===== config.mk =====
export PLATFORM = asap7
export DESIGN_NAME = mult_div_seq_flat
export DESIGN_NICKNAME = d
export VERILOG_FILES = /design/src/rtl/mult_div_seq_if.sv /design/src/rtl/mult_div_seq.sv /design/src/flat_wrapper.sv
export SDC_FILE = /design/constraint.sdc
export NUM_CORES = 1
export LEC_CHECK = 0
export BUFFER_PORTS_ARGS = -buffer_cell BUFx4_ASAP7_75t_R
export CORE_MARGIN = 2
export CORE_UTILIZATION = 50
export CORNER = TC
export CTS_BUF_LIST = BUFx2_ASAP7_75t_R BUFx4_ASAP7_75t_R BUFx8_ASAP7_75t_R
export DETAILED_ROUTE_END_ITERATION = 7
export PLACE_DENSITY = 0.7
export SETUP_SLACK_MARGIN = 30.0
export SYNTH_ARGS = -nofsm -noshare
export SYNTH_HDL_FRONTEND = slang
export SYNTH_SLANG_ARGS = --single-unit

===== constraint.sdc =====
# times in ps, capacitances in fF
create_clock -name clk -period 1220 [get_ports clk]
set_input_delay 244 -clock clk [delete_from_list [all_inputs] [get_ports clk]]
set_output_delay 244 -clock clk [all_outputs]
set_load 5 [all_outputs]

===== src/rtl/mult_div_seq_if.sv =====
// Start/mode handshake and HI/LO result bundle between the control unit and mult_div_seq.
// The control unit drives the master side; the multiply/divide unit is the slave.
interface mult_div_seq_if #(
  parameter int WIDTH = 32
);
  logic             start;
  logic             MDCtrl;
  logic             sgn;
  logic [WIDTH-1:0] opA;
  logic [WIDTH-1:0] opB;
  logic [WIDTH-1:0] hi;
  logic [WIDTH-1:0] lo;
  logic             busy;
  logic             done;
  logic             div0;

  modport master (
    output start, MDCtrl, sgn, opA, opB,
    input  hi, lo, busy, done, div0
  );

  modport slave (
    input  start, MDCtrl, sgn, opA, opB,
    output hi, lo, busy, done, div0
  );
endinterface


===== src/rtl/mult_div_seq.sv =====
// Sequential shift-add multiply / restoring divide unit with HI/LO result registers.
// Define MD_SIGNED_EN to add signed operand handling (magnitude conversion and sign fix-up).
module mult_div_seq #(
  parameter int WIDTH = 32,
  parameter int CNT_W = $clog2(WIDTH + 1)
) (
  input  logic           clk,
  input  logic           reset,
  mult_div_seq_if.slave  md
);

  typedef enum logic [1:0] {IDLE, CALC, FIX} state_e;

  state_e               state_q, state_d;
  logic [CNT_W-1:0]     cnt_q, cnt_d;
  logic [2*WIDTH-1:0]   acc_q, acc_d;
  logic [WIDTH-1:0]     opReg_q, opReg_d;
  logic                 isDiv_q, isDiv_d;
  logic                 zero_q, zero_d;
  logic [WIDTH-1:0]     hi_q, hi_d;
  logic [WIDTH-1:0]     lo_q, lo_d;
  logic                 busy_q, busy_d;
  logic                 done_q, done_d;
  logic                 div0_q, div0_d;
`ifdef MD_SIGNED_EN
  logic                 negRes_q, negRes_d;
  logic                 negRem_q, negRem_d;
`endif

  logic [WIDTH:0]       mulSum;
  logic [WIDTH:0]       remShift;
  logic [WIDTH:0]       trial;
  logic [WIDTH-1:0]     magA, magB;
  logic [2*WIDTH-1:0]   prodFix;
  logic [WIDTH-1:0]     quotFix, remFix;

  always_comb begin
    state_d  = state_q;
    cnt_d    = cnt_q;
    acc_d    = acc_q;
    opReg_d  = opReg_q;
    isDiv_d  = isDiv_q;
    zero_d   = zero_q;
    hi_d     = hi_q;
    lo_d     = lo_q;
    busy_d   = busy_q;
    done_d   = 1'b0;
    div0_d   = 1'b0;

    // acc holds {partial product, multiplier} or {remainder, quotient}; opReg holds multiplicand or divisor
    mulSum   = {1'b0, acc_q[2*WIDTH-1:WIDTH]} + (acc_q[0] ? {1'b0, opReg_q} : '0);
    remShift = acc_q[2*WIDTH-1:WIDTH-1];
    trial    = remShift - {1'b0, opReg_q};

    magA     = md.opA;
    magB     = md.opB;
    prodFix  = acc_q;
    quotFix  = acc_q[WIDTH-1:0];
    remFix   = acc_q[2*WIDTH-1:WIDTH];
`ifdef MD_SIGNED_EN
    negRes_d = negRes_q;
    negRem_d = negRem_q;
    if (md.sgn) begin
      if (md.opA[WIDTH-1]) magA = -md.opA;
      if (md.opB[WIDTH-1]) magB = -md.opB;
    end
    if (negRes_q) begin
      prodFix = -acc_q;
      quotFix = -acc_q[WIDTH-1:0];
    end
    if (negRem_q) remFix = -acc_q[2*WIDTH-1:WIDTH];
`endif

    case (state_q)
      IDLE: begin
        if (md.start) begin
          state_d = CALC;
          cnt_d   = '0;
          busy_d  = 1'b1;
          isDiv_d = md.MDCtrl;
          zero_d  = md.MDCtrl && (md.opB == '0);
          opReg_d = md.MDCtrl ? magB : magA;
          acc_d   = {{WIDTH{1'b0}}, (md.MDCtrl ? magA : magB)};
`ifdef MD_SIGNED_EN
          negRes_d = md.sgn & (md.opA[WIDTH-1] ^ md.opB[WIDTH-1]);
          negRem_d = md.sgn & md.opA[WIDTH-1];
`endif
        end
      end
      CALC: begin
        if (zero_q) begin
          state_d = FIX;
        end else begin
          // trial[WIDTH] set means the subtraction went negative, so the shifted remainder is kept
          if (isDiv_q) begin
            acc_d = trial[WIDTH] ? {remShift[WIDTH-1:0], acc_q[WIDTH-2:0], 1'b0}
                                 : {trial[WIDTH-1:0], acc_q[WIDTH-2:0], 1'b1};
          end else begin
            acc_d = {mulSum, acc_q[WIDTH-1:1]};
          end
          cnt_d = cnt_q + 1'b1;
          if (cnt_q == CNT_W'(WIDTH - 1)) state_d = FIX;
        end
      end
      FIX: begin
        state_d = IDLE;
        busy_d  = 1'b0;
        done_d  = 1'b1;
        div0_d  = zero_q;
        if (!zero_q) begin
          if (isDiv_q) begin
            hi_d = remFix;
            lo_d = quotFix;
          end else begin
            {hi_d, lo_d} = prodFix;
          end
        end
      end
      default: state_d = IDLE;
    endcase
  end

  always_ff @(posedge clk) begin
    if (!reset) begin
      state_q  <= IDLE;
      cnt_q    <= '0;
      acc_q    <= '0;
      opReg_q  <= '0;
      isDiv_q  <= 1'b0;
      zero_q   <= 1'b0;
      hi_q     <= '0;
      lo_q     <= '0;
      busy_q   <= 1'b0;
      done_q   <= 1'b0;
      div0_q   <= 1'b0;
`ifdef MD_SIGNED_EN
      negRes_q <= 1'b0;
      negRem_q <= 1'b0;
`endif
    end else begin
      state_q  <= state_d;
      cnt_q    <= cnt_d;
      acc_q    <= acc_d;
      opReg_q  <= opReg_d;
      isDiv_q  <= isDiv_d;
      zero_q   <= zero_d;
      hi_q     <= hi_d;
      lo_q     <= lo_d;
      busy_q   <= busy_d;
      done_q   <= done_d;
      div0_q   <= div0_d;
`ifdef MD_SIGNED_EN
      negRes_q <= negRes_d;
      negRem_q <= negRem_d;
`endif
    end
  end

  assign md.hi   = hi_q;
  assign md.lo   = lo_q;
  assign md.busy = busy_q;
  assign md.done = done_q;
  assign md.div0 = div0_q;

endmodule


===== src/flat_wrapper.sv =====
// flat-port wrapper written by rule: the top's interface ports become plain ports
module mult_div_seq_flat 
#(
  parameter int WIDTH = 32,
  parameter int CNT_W = $clog2(WIDTH + 1)
)
  (clk, reset, md_start, md_MDCtrl, md_sgn, md_opA, md_opB, md_hi, md_lo, md_busy, md_done, md_div0);
  mult_div_seq_if #(.WIDTH(WIDTH)) md_i ();
  input  logic clk;
  input  logic reset;
  input wire logic [$bits(md_i.start)-1:0] md_start;
  input wire logic [$bits(md_i.MDCtrl)-1:0] md_MDCtrl;
  input wire logic [$bits(md_i.sgn)-1:0] md_sgn;
  input wire logic [$bits(md_i.opA)-1:0] md_opA;
  input wire logic [$bits(md_i.opB)-1:0] md_opB;
  output wire logic [$bits(md_i.hi)-1:0] md_hi;
  output wire logic [$bits(md_i.lo)-1:0] md_lo;
  output wire logic [$bits(md_i.busy)-1:0] md_busy;
  output wire logic [$bits(md_i.done)-1:0] md_done;
  output wire logic [$bits(md_i.div0)-1:0] md_div0;
  assign md_i.start = md_start;
  assign md_i.MDCtrl = md_MDCtrl;
  assign md_i.sgn = md_sgn;
  assign md_i.opA = md_opA;
  assign md_i.opB = md_opB;
  assign md_hi = md_i.hi;
  assign md_lo = md_i.lo;
  assign md_busy = md_i.busy;
  assign md_done = md_i.done;
  assign md_div0 = md_i.div0;
  mult_div_seq #(.WIDTH(WIDTH), .CNT_W(CNT_W)) u_core (.clk(clk), .reset(reset), .md(md_i));
endmodule

==> results of run 1 <==
==> stage by stage <==
step / power (mW) / cells / setup WS (ps) / instance area [sq um]
final: 0.534 / 2120 / 583 / 238
after global routing: 0.549 / 2120 / 570 / 238
after CTS: 0.533 / 2120 / 596 / 238
after detailed placement: 0.410 / 2088 / 584 / 234
after global placement: 0.409 / 2088 / 584 / 234
after floorplan: 0.386 / 1959 / 645 / 228
==> how the worst max path moves through the flow <==
stage / from / to / cells past startpoint
2_1_floorplan: u_core.acc_q[0] / u_core.acc_q[55] / 17
3_3_place_gp: reset / u_core.acc_q[57] / 4
3_5_place_dp: md_MDCtrl / u_core.zero_q / 7
4_1_cts: u_core.opReg_q[22] / u_core.acc_q[57] / 10
5_1_grt: u_core.opReg_q[22] / u_core.acc_q[57] / 10
6_report: u_core.opReg_q[22] / u_core.acc_q[57] / 10
==> state kept, by name, indices dropped and copies added (netlist names) <==
name and flops:
u_core.cnt_q 6, u_core.isDiv_q 1, u_core.md.busy 1, u_core.md.done 1, u_core.md.lo 32, u_core.state_q 2
u_core.md.hi 32, u_core.md.div0 1, u_core.zero_q 1, u_core.acc_q 64, u_core.opReg_q 32
==> final cells by class <==
type | count | share of cell area (%)
multi-input combinational | 1443 | 65.6
sequential | 173 | 21.2
timing repair buffer | 146 | 6.23
inverter | 170 | 3.19
tap | 156 | 1.91
clock buffer | 20 | 1.43
clock inverter | 12 | 0.453
==> metal layers <==
metal,share of wire [%],global-route usage [%],vias to the layer above
M7,0,0,-
M5,3.5,3.16,4
M1,-,-,6814
M4,14,4.39,157
M3,47,21.2,1371
M2,36,25.1,9974
M6,0,0,0
==> power by group <==
group	leakage, nW	internal, mW	switching (mW)	total, mW
Combinational	188	0.107	0.0959	0.203
Clock	5.88	0.0583	0.0690	0.127
Sequential	38.7	0.182	0.0207	0.203
Total	233	0.348	0.186	0.534
==> Yosys cell counts, drive strengths merged, types with 3 or more instances <==
library cell,count
NOR2,54
OR5,12
XNOR2,143
AO21,148
AND4,14
AND3,50
OAI21,17
NAND2,164
NOR3,3
AND2,153
OA21,125
INV,170
OR2,63
BUF,173
AO32,23
OA22,3
AO222,6
AO211,3
NAND3,6
MAJ,36
AO31,4
OR3,99
AO22,21
XOR2,8
AO221,43
OAI22,4
DFFHQN,173
OR4,40
OA31,3
OA211,163
AOI21,23
AOI221,4
==> logic make-up after synthesis <==
family,Yosys count,share of synthesized area [%]
AOI/OAI and AO/OA,596,29.5
xor gates and xnor gates,151,10.7
adders and majority gates,38,2.25
buffers and inverters,343,9.46
DFF,173,22.1
and+or+nand+nor,658,26.1
==> worst max-delay path, delay by kind of cell, from the launching register on <==
kind                      cells  cell delay (ps)
and+or+nand+nor               5              334
AOI/OAI and AO/OA             3               97
xor gates and xnor gates      2               78
DFF                           1              106
==> impl_results.rst, run 1 <==
.. list-table::
   :header-rows: 1

   * - Metric
     - Value
   * - Horizontal extent of the die
     - roughly 25 microns
   * - Sum of M4 wire segment lengths after detailed routing
     - about 840 microns
   * - Layout Utilization
     - between 50% and 60%
   * - Root buffer cell
     - BUFx8
   * - Share of final-layout standard cells stronger than drive strength 1
     - a little under half
   * - Clock latency on the worst-skew pair
     - 71 ps
   * - Total number of yosys warnings
     - 1
   * - Hold WC Path Type
     - reg2reg
   * - Max clock buf depth
     - 2
   * - Number of antenna repair diodes
     - 0
   * - M2 layer wirelength in the final routing
     - around 2.2 mm
   * - Standard-cell rows
     - just under 80
   * - M3 WL
     - 2.86 mm
   * - Level count of the clock H-tree
     - 4
   * - Final hold violation count
     - 0
   * - Maximum clock rate
     - 1.57 GHz
   * - Area enclosed by the die boundary
     - 644 sq um
   * - Slowest stage delay, CP
     - 122 ps
   * - Number of global-route vias before repair
     - approximately 16000
   * - I/O pins
     - between 100 and 150
   * - Post-DRT Antenna Nets
     - 0
   * - Setup repair after global routing missed its margin
     - no
   * - CP max FO
     - 25
   * - Setup bufs post-CTS
     - 0
   * - Area share of the leading cell type in the synthesized netlist
     - 22.1%
   * - Number of cells on the worst reg-to-reg path
     - 10
   * - Start point of the worst hold path
     - u_core.cnt_q[2]
   * - Shortest period the worst path allows
     - approximately 640 ps
   * - Arrival time at the worst endpoint
     - between 600 and 700 ps
   * - Post-Syn Nets
     - 2030
   * - Final weighted congestion of routability-driven global placement
     - slightly above 0.6
   * - Post_cts resized
     - 0
   * - Y dimension of the die
     - ~25 microns
   * - Most frequent cells in the layout
     - DFFHQNx1, NAND2x1, OA211x2
   * - Worst slew margin relative to its limit
     - between 10% and 20%
   * - Cell taking the most area after synthesis
     - DFFHQNx1
   * - Leading cell type in the layout, fill and taps excluded
     - DFFHQNx1
   * - Total via count in the routed design
     - roughly 18000
   * - Maximum clock skew at final layout
     - slightly above 6 ps
   * - Layout fillers
     - about 2400
   * - Power density relative to cell area
     - approximately 2200 nW/um^2
   * - Static Leak
     - roughly 230 nW
   * - CTS tree
     - done
   * - Clock transition at the register clock pins on the worst setup and hold paths after CTS
     - approximately 21 ps
   * - Required time of the worst setup path
     - ~1300 ps
   * - Effective utilization at floorplan
     - 51.0%
   * - Cell Chain, Critical Path
     - XNOR2x2, AND2x4, AND3x1, AO221x1, AOI221x1, NAND3x1, NAND2x1, OR3x1, XNOR2x2, AO221x1
   * - Post-CTS Hold Buffers
     - 0
   * - Multi-input gate area
     - between 150 and 200 sq um
   * - CTS buffer count
     - 17
   * - Worst reg2reg setup slack
     - ~580 ps
   * - Layout overhead on the synthesized area
     - 4.34%
   * - Slew of the pin with the lowest slew margin
     - ~290 ps
   * - Total GRT Usage
     - 11.0%
   * - Area of the mapped netlist
     - ~230 sq um
   * - Register area share after synthesis
     - 22.1%
   * - Worst Hold Path EP
     - u_core.cnt_q[2]
   * - Average detailed-routed wire length per instance
     - ~2.9 microns
   * - Worst hold slack
     - a little under 70 ps
   * - Crit path max-delay cell type
     - NAND3x1
   * - Worst reg2reg path endpoint
     - u_core.acc_q[57]
   * - Global-route wire length before repair
     - 9.01 mm
   * - Number of cells produced by synthesis
     - just under 2000
   * - Distinct cell type count after synthesis
     - 47
   * - Sequential Area
     - 50.5 sq um
   * - Top area cells in the synthesized netlist
     - DFFHQNx1, XNOR2x2, OA211x2, NAND2x1, AND2x2
   * - Outcome
     - finished clean
   * - Max-cap violations
     - 0
   * - Net total in the final layout
     - 2022
   * - Drt first pass iters
     - 4
   * - IR Drop Worst-Case VDD
     - about 0.85 mV
   * - Buffers on Ports
     - around 130
   * - Clk sinks
     - around 170
   * - Post-route clock period utilization
     - approximately 52%
   * - Floorplan core area
     - around 450 sq um
   * - Total Routed Length
     - 6.08 mm
   * - Number of remaining DRC errors
     - 0
   * - Critical path start-end classification
     - reg2reg
   * - Setup TNS after final layout
     - 0 ps
   * - DPL Wire Length
     - about 4.3 mm
   * - Drt initial violations
     - between 500 and 600
   * - Grt ovf
     - 0
   * - Number of register bits inferred by synthesis
     - between 150 and 200
   * - Detailed-route vias per instance
     - roughly 8.6
   * - Proportion of register bits with asynchronous set or reset after synthesis
     - 0%
   * - Per-instance average area after synthesis
     - around 0.12 sq um
   * - CP Capture Type
     - register
   * - Setup crit start kind
     - register
   * - Worst hold path depth
     - 2
   * - Worst r2r src
     - u_core.opReg_q[22]
   * - Prevailing post-synth register cell
     - DFFHQNx1
   * - Maximum number of pins on one net before global-route repair
     - around 130
   * - Final setup violation count
     - 0
   * - Final-report max-slew violation count
     - 0
No activity file was read; power rests on OpenSTA's default activity.
==> run 2: changes to the inputs <==
--- a/config.mk
+++ b/config.mk
@@ -5,13 +5,14 @@
 export SDC_FILE = /design/constraint.sdc
 export NUM_CORES = 1
 export LEC_CHECK = 0
+export ABC_AREA = 1
 export BUFFER_PORTS_ARGS = -buffer_cell BUFx4_ASAP7_75t_R
 export CORE_MARGIN = 2
 export CORE_UTILIZATION = 50
 export CORNER = TC
 export CTS_BUF_LIST = BUFx2_ASAP7_75t_R BUFx4_ASAP7_75t_R BUFx8_ASAP7_75t_R
 export DETAILED_ROUTE_END_ITERATION = 7
-export PLACE_DENSITY = 0.7
+export PLACE_DENSITY = 0.73
 export SETUP_SLACK_MARGIN = 30.0
 export SYNTH_ARGS = -nofsm -noshare
 export SYNTH_HDL_FRONTEND = slang
==> constraint.sdc (replaced) <==
# times in ps, capacitances in fF
create_clock -name clk -period 510 [get_ports clk]
set_input_delay 102 -clock clk [delete_from_list [all_inputs] [get_ports clk]]
set_output_delay 102 -clock clk [all_outputs]
set_load 5 [all_outputs]
==> run 2 against run 1 <==
  * Maximum frequency up 38%
  * Combinational power rose to 2.7 times the previous value
  * Utilization up 1.1 points
  * Sequential power up 140%
  * Sequential share of layout area down 1.4 points
  * Largest cell class unchanged
==> impl_results.rst, run 2 <==
.. list-table::
   :header-rows: 1

   * - Metric
     - Value
   * - Number of cells produced by synthesis
     - 2172 (+11%)
   * - Leading cell type in the layout, fill and taps excluded
     - NAND2x1
   * - Buffers on Ports
     - 134 (unchanged)
   * - Y dimension of the die
     - 25.8 microns (+1.7%)
   * - I/O pins
     - 136 (unchanged)
   * - Relative contribution of combinational cells to total power
     - 39.9% (+1.8 points)
   * - Setup crit start kind
     - register
   * - Top area cells in the synthesized netlist
     - DFFHQNx1, NAND2x1, OAI21x1, AOI21x1, NOR2x1
   * - Level count of the clock H-tree
     - 4 (unchanged)
   * - Per-instance average area after synthesis
     - 0.109 sq um (-6.2%)
   * - Setup repair after global routing missed its margin
     - no
   * - Net switching share of the total power
     - 41.3% (+6.5 points)
   * - Net switching component of the power
     - 0.561 mW (+200%)
   * - Global-route wire length before repair
     - 9.13 mm (+1.4%)
   * - M2 usage in global routing
     - 24.5% (-0.54 points)
   * - Register bank with the most flops
     - u_core.acc_q
   * - Standard-cell rows
     - 80 (+2.6%)
   * - Post-DRT Antenna Nets
     - 0 (unchanged)
   * - Drt first pass iters
     - 4 (unchanged)
   * - Floorplan core area
     - 469 sq um (+4.6%)
   * - Shortest period the worst path allows
     - 460 ps (-177 ps)
   * - Overall power after layout
     - 1.36 mW (+150%)
   * - Static Leak
     - 245 nW (+5.4%)
   * - Maximum clock skew at final layout
     - 9.46 ps (+3.41 ps)
   * - Outcome
     - finished clean
   * - Int Power
     - 0.797 mW (+130%)
   * - Total GRT Usage
     - 10.8% (-0.19 points)
   * - Total number of yosys warnings
     - 1 (unchanged)
   * - Most numerous cell types in the synthesized netlist
     - NAND2x1, INVx1, OAI21x1
   * - Root buffer cell
     - BUFx8
   * - Max-cap violations
     - 0 (unchanged)
   * - Distinct cell type count after synthesis
     - 37 (-21%)
   * - Slew of the pin with the lowest slew margin
     - 258 ps (-29.6 ps)
   * - Share of power burned in registers
     - 35.7% (-2.4 points)
   * - M4 layer usage reported by global route
     - 3.82% (-0.57 points)
   * - Number of antenna repair diodes
     - 0 (unchanged)
   * - Maximum number of pins on one net before global-route repair
     - 124 (-3.9%)
   * - Clock transition at the register clock pins on the worst setup and hold paths after CTS
     - 22 ps (about the same)
   * - Critical path start-end classification
     - reg2reg
   * - Layout overhead on the synthesized area
     - 7.28%
   * - Horizontal extent of the die
     - 25.8 microns (+1.7%)
   * - Arrival time at the worst endpoint
     - 522 ps (-171 ps)
   * - Drt initial violations
     - 364 (-35%)
   * - Max clock buf depth
     - 2 (unchanged)
   * - Layout fillers
     - 2525 (+4.5%)
   * - Clk sinks
     - 173 (unchanged)
   * - Worst slew margin relative to its limit
     - 19.3% (+9.3 points)
   * - Final hold violation count
     - 0 (unchanged)
   * - Proportion of register bits with asynchronous set or reset after synthesis
     - 0% (unchanged)
   * - Maximum clock rate
     - 2.17 GHz (+38%)
   * - Top-count cell post-synth
     - NAND2x1
   * - CP Capture Type
     - register
   * - CTS tree
     - done
   * - Power density relative to cell area
     - 5330 nW/um^2 (+140%)
   * - Layout Utilization
     - 54.3% (+1.1 points)
   * - Post-Syn Nets
     - 2243 (+10%)
   * - Number of global-route vias before repair
     - 16598 (+4.0%)
   * - Total Routed Length
     - 6.09 mm (about the same)
   * - Detailed-route vias per instance
     - 7.70 (-11%)
   * - Cell taking the most area after synthesis
     - DFFHQNx1
   * - Final-report max-slew violation count
     - 0 (unchanged)
   * - Prevailing post-synth register cell
     - DFFHQNx1
   * - Number of register bits inferred by synthesis
     - 173 (unchanged)
   * - Post-CTS Hold Buffers
     - 0 (unchanged)
   * - Final weighted congestion of routability-driven global placement
     - 0.633 (+3.7%)
   * - Area of the mapped netlist
     - 237 sq um (+4.0%)
   * - Clock share of power
     - 24.4% (+0.5 points)
   * - Area share of the leading cell type in the synthesized netlist
     - 21.2% (-0.84 points)
   * - Number of flip-flops in the largest register
     - 64 (unchanged)
   * - Grt ovf
     - 0 (unchanged)
   * - Share of final-layout standard cells stronger than drive strength 1
     - 24.0% (-22 points)
   * - Total via count in the routed design
     - 18497 (+0.97%)
   * - CTS buffer count
     - 17 (unchanged)
   * - IR Drop Worst-Case VDD
     - 2.41 mV (+180%)
   * - Area enclosed by the die boundary
     - 665 sq um (+3.3%)
   * - Setup TNS after final layout
     - 0 ps (unchanged)
   * - Most used routing layer
     - M2
   * - Register area share after synthesis
     - 21.2% (-0.84 points)
   * - Average detailed-routed wire length per instance
     - 2.53 microns (-12%)
   * - DPL Wire Length
     - 4.89 mm (+13%)
   * - Global Route M3 Usage
     - 21.7% (+0.55 points)
   * - Hold WC Path Type
     - reg2reg
   * - Post-route clock period utilization
     - 90.2% (+38 points)
   * - Required time of the worst setup path
     - 572 ps (-704 ps)
   * - CP max FO
     - 12 (-52%)
   * - Number of remaining DRC errors
     - 0 (unchanged)
   * - Most frequent cells in the layout
     - NAND2x1, INVx1, OAI21x1
   * - Net total in the final layout
     - 2301 (+14%)
   * - Effective utilization at floorplan
     - 50.6% (-0.33 points)
   * - Final setup violation count
     - 0 (unchanged)
   * - Clock latency on the worst-skew pair
     - 75 ps (+4 ps)
-- run 2: kinds of logic (layout without fill, tap and decap cells) --
kind of cell,Yosys count,after routing,synth area share [%]
flops,173,173,21.2
fa+ha+maj,4,4,0.282
buf+inv,451,522,10.7
simple gates,720,720,27.6
xor+xnor,81,81,5.50
compound gates,743,743,34.7
-- run 2: cell type report --
| class | instances | area (sq um) | share of cell area [%] |
|---|---|---|---|
| multi-input combinational | 1548 | 162 | 63.5 |
| clock buffer | 18 | 3.05 | 1.20 |
| tap | 160 | 4.67 | 1.83 |
| timing repair buffer | 174 | 17.7 | 6.95 |
| clock inverter | 14 | 3.15 | 1.24 |
| sequential | 173 | 50.5 | 19.8 |
| inverter | 316 | 14.0 | 5.51 |
-- run 2: timing repair --
| action | 4_1_cts | 5_1_grt |
|---|---|---|
| endpoints found under the setup margin | 0 | 11 |
| endpoints found under the hold margin | 0 | 0 |
| gates resized for setup | 0 | 0 |
| setup buffers | 0 | 9 |
-- run 2: per-layer routing --
| metal | share of wire [%] | wire, microns |
|---|---|---|
| M2 | 37 | 2220 |
| M3 | 49 | 2970 |
| M4 | 12 | 717 |
| M5 | 2.8 | 169 |
| M6 | 0.099 | 6 |
| M7 | 0 | 0 |
-- run 2: worst paths after layout --
kind,to,depth (start not counted),slack [ps],startpoint
setup / recovery,u_core.acc_q[43],15,50,u_core.acc_q[31]
hold / removal,u_core.cnt_q[4],1,59,u_core.cnt_q[4]
setup reg to reg,u_core.acc_q[43],15,50,u_core.acc_q[31]
hold reg to reg,u_core.cnt_q[4],1,59,u_core.cnt_q[4]
-- run 2: worst max-delay path, cell delays in order (launching register included) --
cell and delay [ps]:
DFFHQNx1 65, INVx1 34, NOR2x1 26, FAx1 44, OAI21x1 27, AOI21x1 27
NAND2x1 21, AOI21x1 22, OAI21x1 21, NAND3x1 26, NAND2x2 28, BUFx6f 34
NAND2x1 19, AOI21x1 12, OAI21x1 20, AOI21x1 13
-- run 2: power groups by stage --
stage                     combinational (mW)  clock, mW  sequential [mW]
final                                  0.542      0.331            0.485
after CTS                              0.532      0.333            0.485
after global placement                 0.526          0            0.501
after global routing                   0.563      0.349            0.487
after detailed placement               0.531          0            0.501
after floorplan                        0.467          0            0.484
-- run 2: stage by stage --
| stage | instances | hold slack, ps | setup WS (ps) | cell area [sq um] |
|---|---|---|---|---|
| after floorplan | 2172 | 55.7 | 111 | 237 |
| after global placement | 2362 | 58.3 | 59.1 | 248 |
| after detailed placement | 2362 | 58.4 | 52.3 | 248 |
| after CTS | 2394 | 59.1 | 45.8 | 254 |
| after global routing | 2403 | 60.3 | 35.1 | 255 |
| final | 2403 | 59.2 | 50.2 | 255 |
==> run 3: changes to the inputs <==
--- a/config.mk
+++ b/config.mk
@@ -6,13 +6,13 @@
 export NUM_CORES = 1
 export LEC_CHECK = 0
 export ABC_AREA = 1
-export BUFFER_PORTS_ARGS = -buffer_cell BUFx4_ASAP7_75t_R
 export CORE_MARGIN = 2
 export CORE_UTILIZATION = 50
 export CORNER = TC
 export CTS_BUF_LIST = BUFx2_ASAP7_75t_R BUFx4_ASAP7_75t_R BUFx8_ASAP7_75t_R
 export DETAILED_ROUTE_END_ITERATION = 7
-export PLACE_DENSITY = 0.73
+export DONT_BUFFER_PORTS = 1
+export PLACE_DENSITY = 0.7
 export SETUP_SLACK_MARGIN = 30.0
 export SYNTH_ARGS = -nofsm -noshare
 export SYNTH_HDL_FRONTEND = slang
==> run 3 against run 2 <==
  * Global-route usage is 0.089 points higher
  * Non-clock buffer count is 139 lower
  * Clock power is 2% higher
  * Via count is 2.1% lower
  * Flip-flop and latch count stayed put
  * Critical path depth is 1 lower
  * First-iteration DRC count is 7.4% lower
  * Clock-buffer cell count stayed put
  * Utilization is 2.8 points lower
  * Critical endpoint is now u_core.acc_q[36]
  * Largest power group unchanged
==> impl_results.rst, run 3 (synthesis gave the netlist of run 2 again) <==
.. list-table::
   :header-rows: 1

   * - Metric
     - Value
   * - Outcome
     - finished clean
   * - Area enclosed by the die boundary
     - 665 sq um (unchanged)
   * - Critical path endpoint
     - u_core.acc_q[36]
   * - Floorplan core area
     - 469 sq um (unchanged)
   * - Final hold violation count
     - 0 (unchanged)
   * - Number of antenna repair diodes
     - 0 (unchanged)
   * - Final weighted congestion of routability-driven global placement
     - 0.619 (-2.2%)
   * - Slowest stage delay, CP
     - 75 ps (+10 ps)
   * - Maximum clock rate
     - 2.17 GHz (about the same)
   * - Overall power after layout
     - 1.32 mW (-2.6%)
   * - CP Capture Type
     - register
   * - WP depth
     - 14 (-1)
   * - Cell Chain, Critical Path
     - NOR2x1, FAx1, OAI21x1, AOI21x1, NAND2x1, AOI21x1, OAI21x1, NAND3x1, NAND2x2, BUFx6f, NAND2x1, AOI21x1, OAI21x1, AOI21x1
   * - Max-cap violations
     - 0 (unchanged)
   * - Grt ovf
     - 0 (unchanged)
   * - Global-route wire length before repair
     - 9.17 mm (+0.46%)
   * - Register bank with the most flops
     - u_core.acc_q
   * - Static Leak
     - 223 nW (-8.9%)
   * - Share of final-layout standard cells stronger than drive strength 1
     - 19.0% (-5.0 points)
   * - Total via count in the routed design
     - 18114 (-2.1%)
   * - Setup crit start kind
     - register
   * - IR Drop Worst-Case VDD
     - 2.87 mV (+19%)
   * - Worst setup path start
     - u_core.opReg_q[0]
   * - Maximum number of pins on one net before global-route repair
     - 125 (+0.81%)
   * - Detailed-route vias per instance
     - 8.00 (+3.9%)
   * - Crit path buffers/inverters
     - 1 (-1)
   * - Most frequent cells in the layout
     - NAND2x1, INVx1, OAI21x1
   * - Level count of the clock H-tree
     - 4 (unchanged)
   * - Worst reg2reg path endpoint
     - u_core.acc_q[36]
   * - CP max FO
     - 33 (+21)
   * - CTS tree
     - done
   * - Shortest period the worst path allows
     - 460 ps (+0.211 ps)
   * - Required time of the worst setup path
     - 570 ps (-2 ps)
   * - Clk sinks
     - 173 (unchanged)
   * - Y dimension of the die
     - 25.8 microns (unchanged)
   * - Clock transition at the register clock pins on the worst setup and hold paths after CTS
     - 21 ps (about the same)
   * - Layout overhead on the synthesized area
     - 1.74%
   * - Effective utilization at floorplan
     - 50.6% (unchanged)
   * - Number of global-route vias before repair
     - 16248 (-2.1%)
   * - Setup repair after global routing missed its margin
     - no
   * - Number of cells on the worst reg-to-reg path
     - 14 (-1)
   * - CTS buffer count
     - 17 (unchanged)
   * - I/O pins
     - 136 (unchanged)
   * - Worst r2r src
     - u_core.opReg_q[0]
   * - Net total in the final layout
     - 2162 (-6.0%)
   * - Power density relative to cell area
     - 5480 nW/um^2 (+2.7%)
   * - Hold WC Path Type
     - in2reg
   * - Worst slew margin relative to its limit
     - 3.20% (-16 points)
   * - Buffers on Ports
     - 0 (-100%)
   * - Leading cell type in the layout, fill and taps excluded
     - NAND2x1
   * - Layout Utilization
     - 51.5% (-2.8 points)
   * - Setup TNS after final layout
     - 0 ps (unchanged)
   * - Net switching component of the power
     - 0.549 mW (-2.1%)
   * - Final-report max-slew violation count
     - 0 (unchanged)
   * - Clock share of power
     - 25.4% (+1.0 points)
   * - DPL Wire Length
     - 4.99 mm (+2.0%)
   * - Slew of the pin with the lowest slew margin
     - 310 ps (+51.5 ps)
   * - Max clock buf depth
     - 2 (unchanged)
   * - Post-route clock period utilization
     - 90.2% (about the same)
   * - Critical path start-end classification
     - reg2reg
   * - Drt initial violations
     - 337 (-7.4%)
   * - Standard-cell rows
     - 80 (unchanged)
   * - Net switching share of the total power
     - 41.5% (+0.22 points)
   * - Number of flip-flops in the largest register
     - 64 (unchanged)
   * - Horizontal extent of the die
     - 25.8 microns (unchanged)
   * - Number of remaining DRC errors
     - 0 (unchanged)
   * - Average detailed-routed wire length per instance
     - 2.73 microns (+8.0%)
   * - Worst reg2reg setup slack
     - 50 ps (about the same)
   * - Top Family by Delay on Critical Path
     - compound AO/OA/AOI/OAI gates
   * - Most frequent cell on the critical path
     - AOI21x1
   * - Total Routed Length
     - 6.19 mm (+1.7%)
   * - Placed Cells
     - 2230 (-5.6%)
   * - Cell Count, Final, Fillers Out
     - 2264 (-5.8%)
   * - Relative contribution of combinational cells to total power
     - 38.2% (-1.7 points)
   * - Clock latency on the worst-skew pair
     - 72 ps (-4 ps)
   * - Maximum clock skew at final layout
     - 7.69 ps (-1.77 ps)
   * - Root buffer cell
     - BUFx8
   * - Total GRT Usage
     - 10.9% (+0.089 points)
   * - Arrival time at the worst endpoint
     - 520 ps (about the same)
   * - Worst hold slack
     - 44.0 ps (-15.2 ps)
   * - Crit path max-delay cell type
     - DFFHQNx1
   * - Int Power
     - 0.774 mW (-3.0%)
   * - Drt first pass iters
     - 4 (unchanged)
   * - Share of power burned in registers
     - 36.4% (+0.7 points)
   * - Post-DRT Antenna Nets
     - 0 (unchanged)
   * - Final setup violation count
     - 0 (unchanged)
## run 3: power groups by stage
stage	logic, mW	clock network (mW)	registers (mW)
floorplan	0.467	0	0.484
global placement	0.496	0	0.498
detailed placement	0.499	0	0.498
CTS	0.501	0.338	0.482
global route	0.526	0.352	0.483
finish	0.505	0.336	0.482
## run 3: area by class of cell
| cell class | instances | area (sq um) |
|---|---|---|
| Clock buffer | 18 | 3.15 |
| Clock inverter | 14 | 3.72 |
| Fill cell | 2452 | 227 |
| Inverter | 316 | 14.1 |
| Multi-Input combinational cell | 1548 | 162 |
| Sequential cell | 173 | 50.5 |
| Tap cell | 160 | 4.67 |
| Timing Repair Buffer | 35 | 3.88 |
## run 3: stage by stage
stage | setup slack, ps | area [sq um]
CTS | 45.6 | 241
floorplan | 111 | 237
global route | 37.6 | 242
detailed placement | 53.2 | 234
global placement | 57.2 | 234
finish | 50.0 | 242
## run 3: timing repair
item	4_1_cts	5_1_grt
setup endpoints to repair	0	23
gates resized for setup	0	1
setup buffers	0	1
hold buffers	0	0
## run 3: how the worst min path moves through the flow
stage	startpoint	end	slack [ps]	cells past startpoint
5_1_grt	reset	u_core.opReg_q[25]	41	1
3_5_place_dp	u_core.zero_q	u_core.zero_q	59	1
3_3_place_gp	u_core.cnt_q[4]	u_core.cnt_q[4]	58	1
4_1_cts	reset	u_core.opReg_q[25]	39	1
2_1_floorplan	u_core.zero_q	u_core.zero_q	56	1
6_report	reset	u_core.opReg_q[25]	44	1
## run 3: layer usage
layer / wire length, microns / track usage, % / share of wire [%] / vias up
M3: 2890 / 21.4 / 47 / 1172
M7: 0 / 0 / 0 / -
M6: 0 / 0 / 0 / 0
M4: 864 / 5.29 / 14 / 131
M2: 2240 / 24.1 / 36 / 9895
M1: - / - / - / 6916
M5: 188 / 2.50 / 3.0 / 0
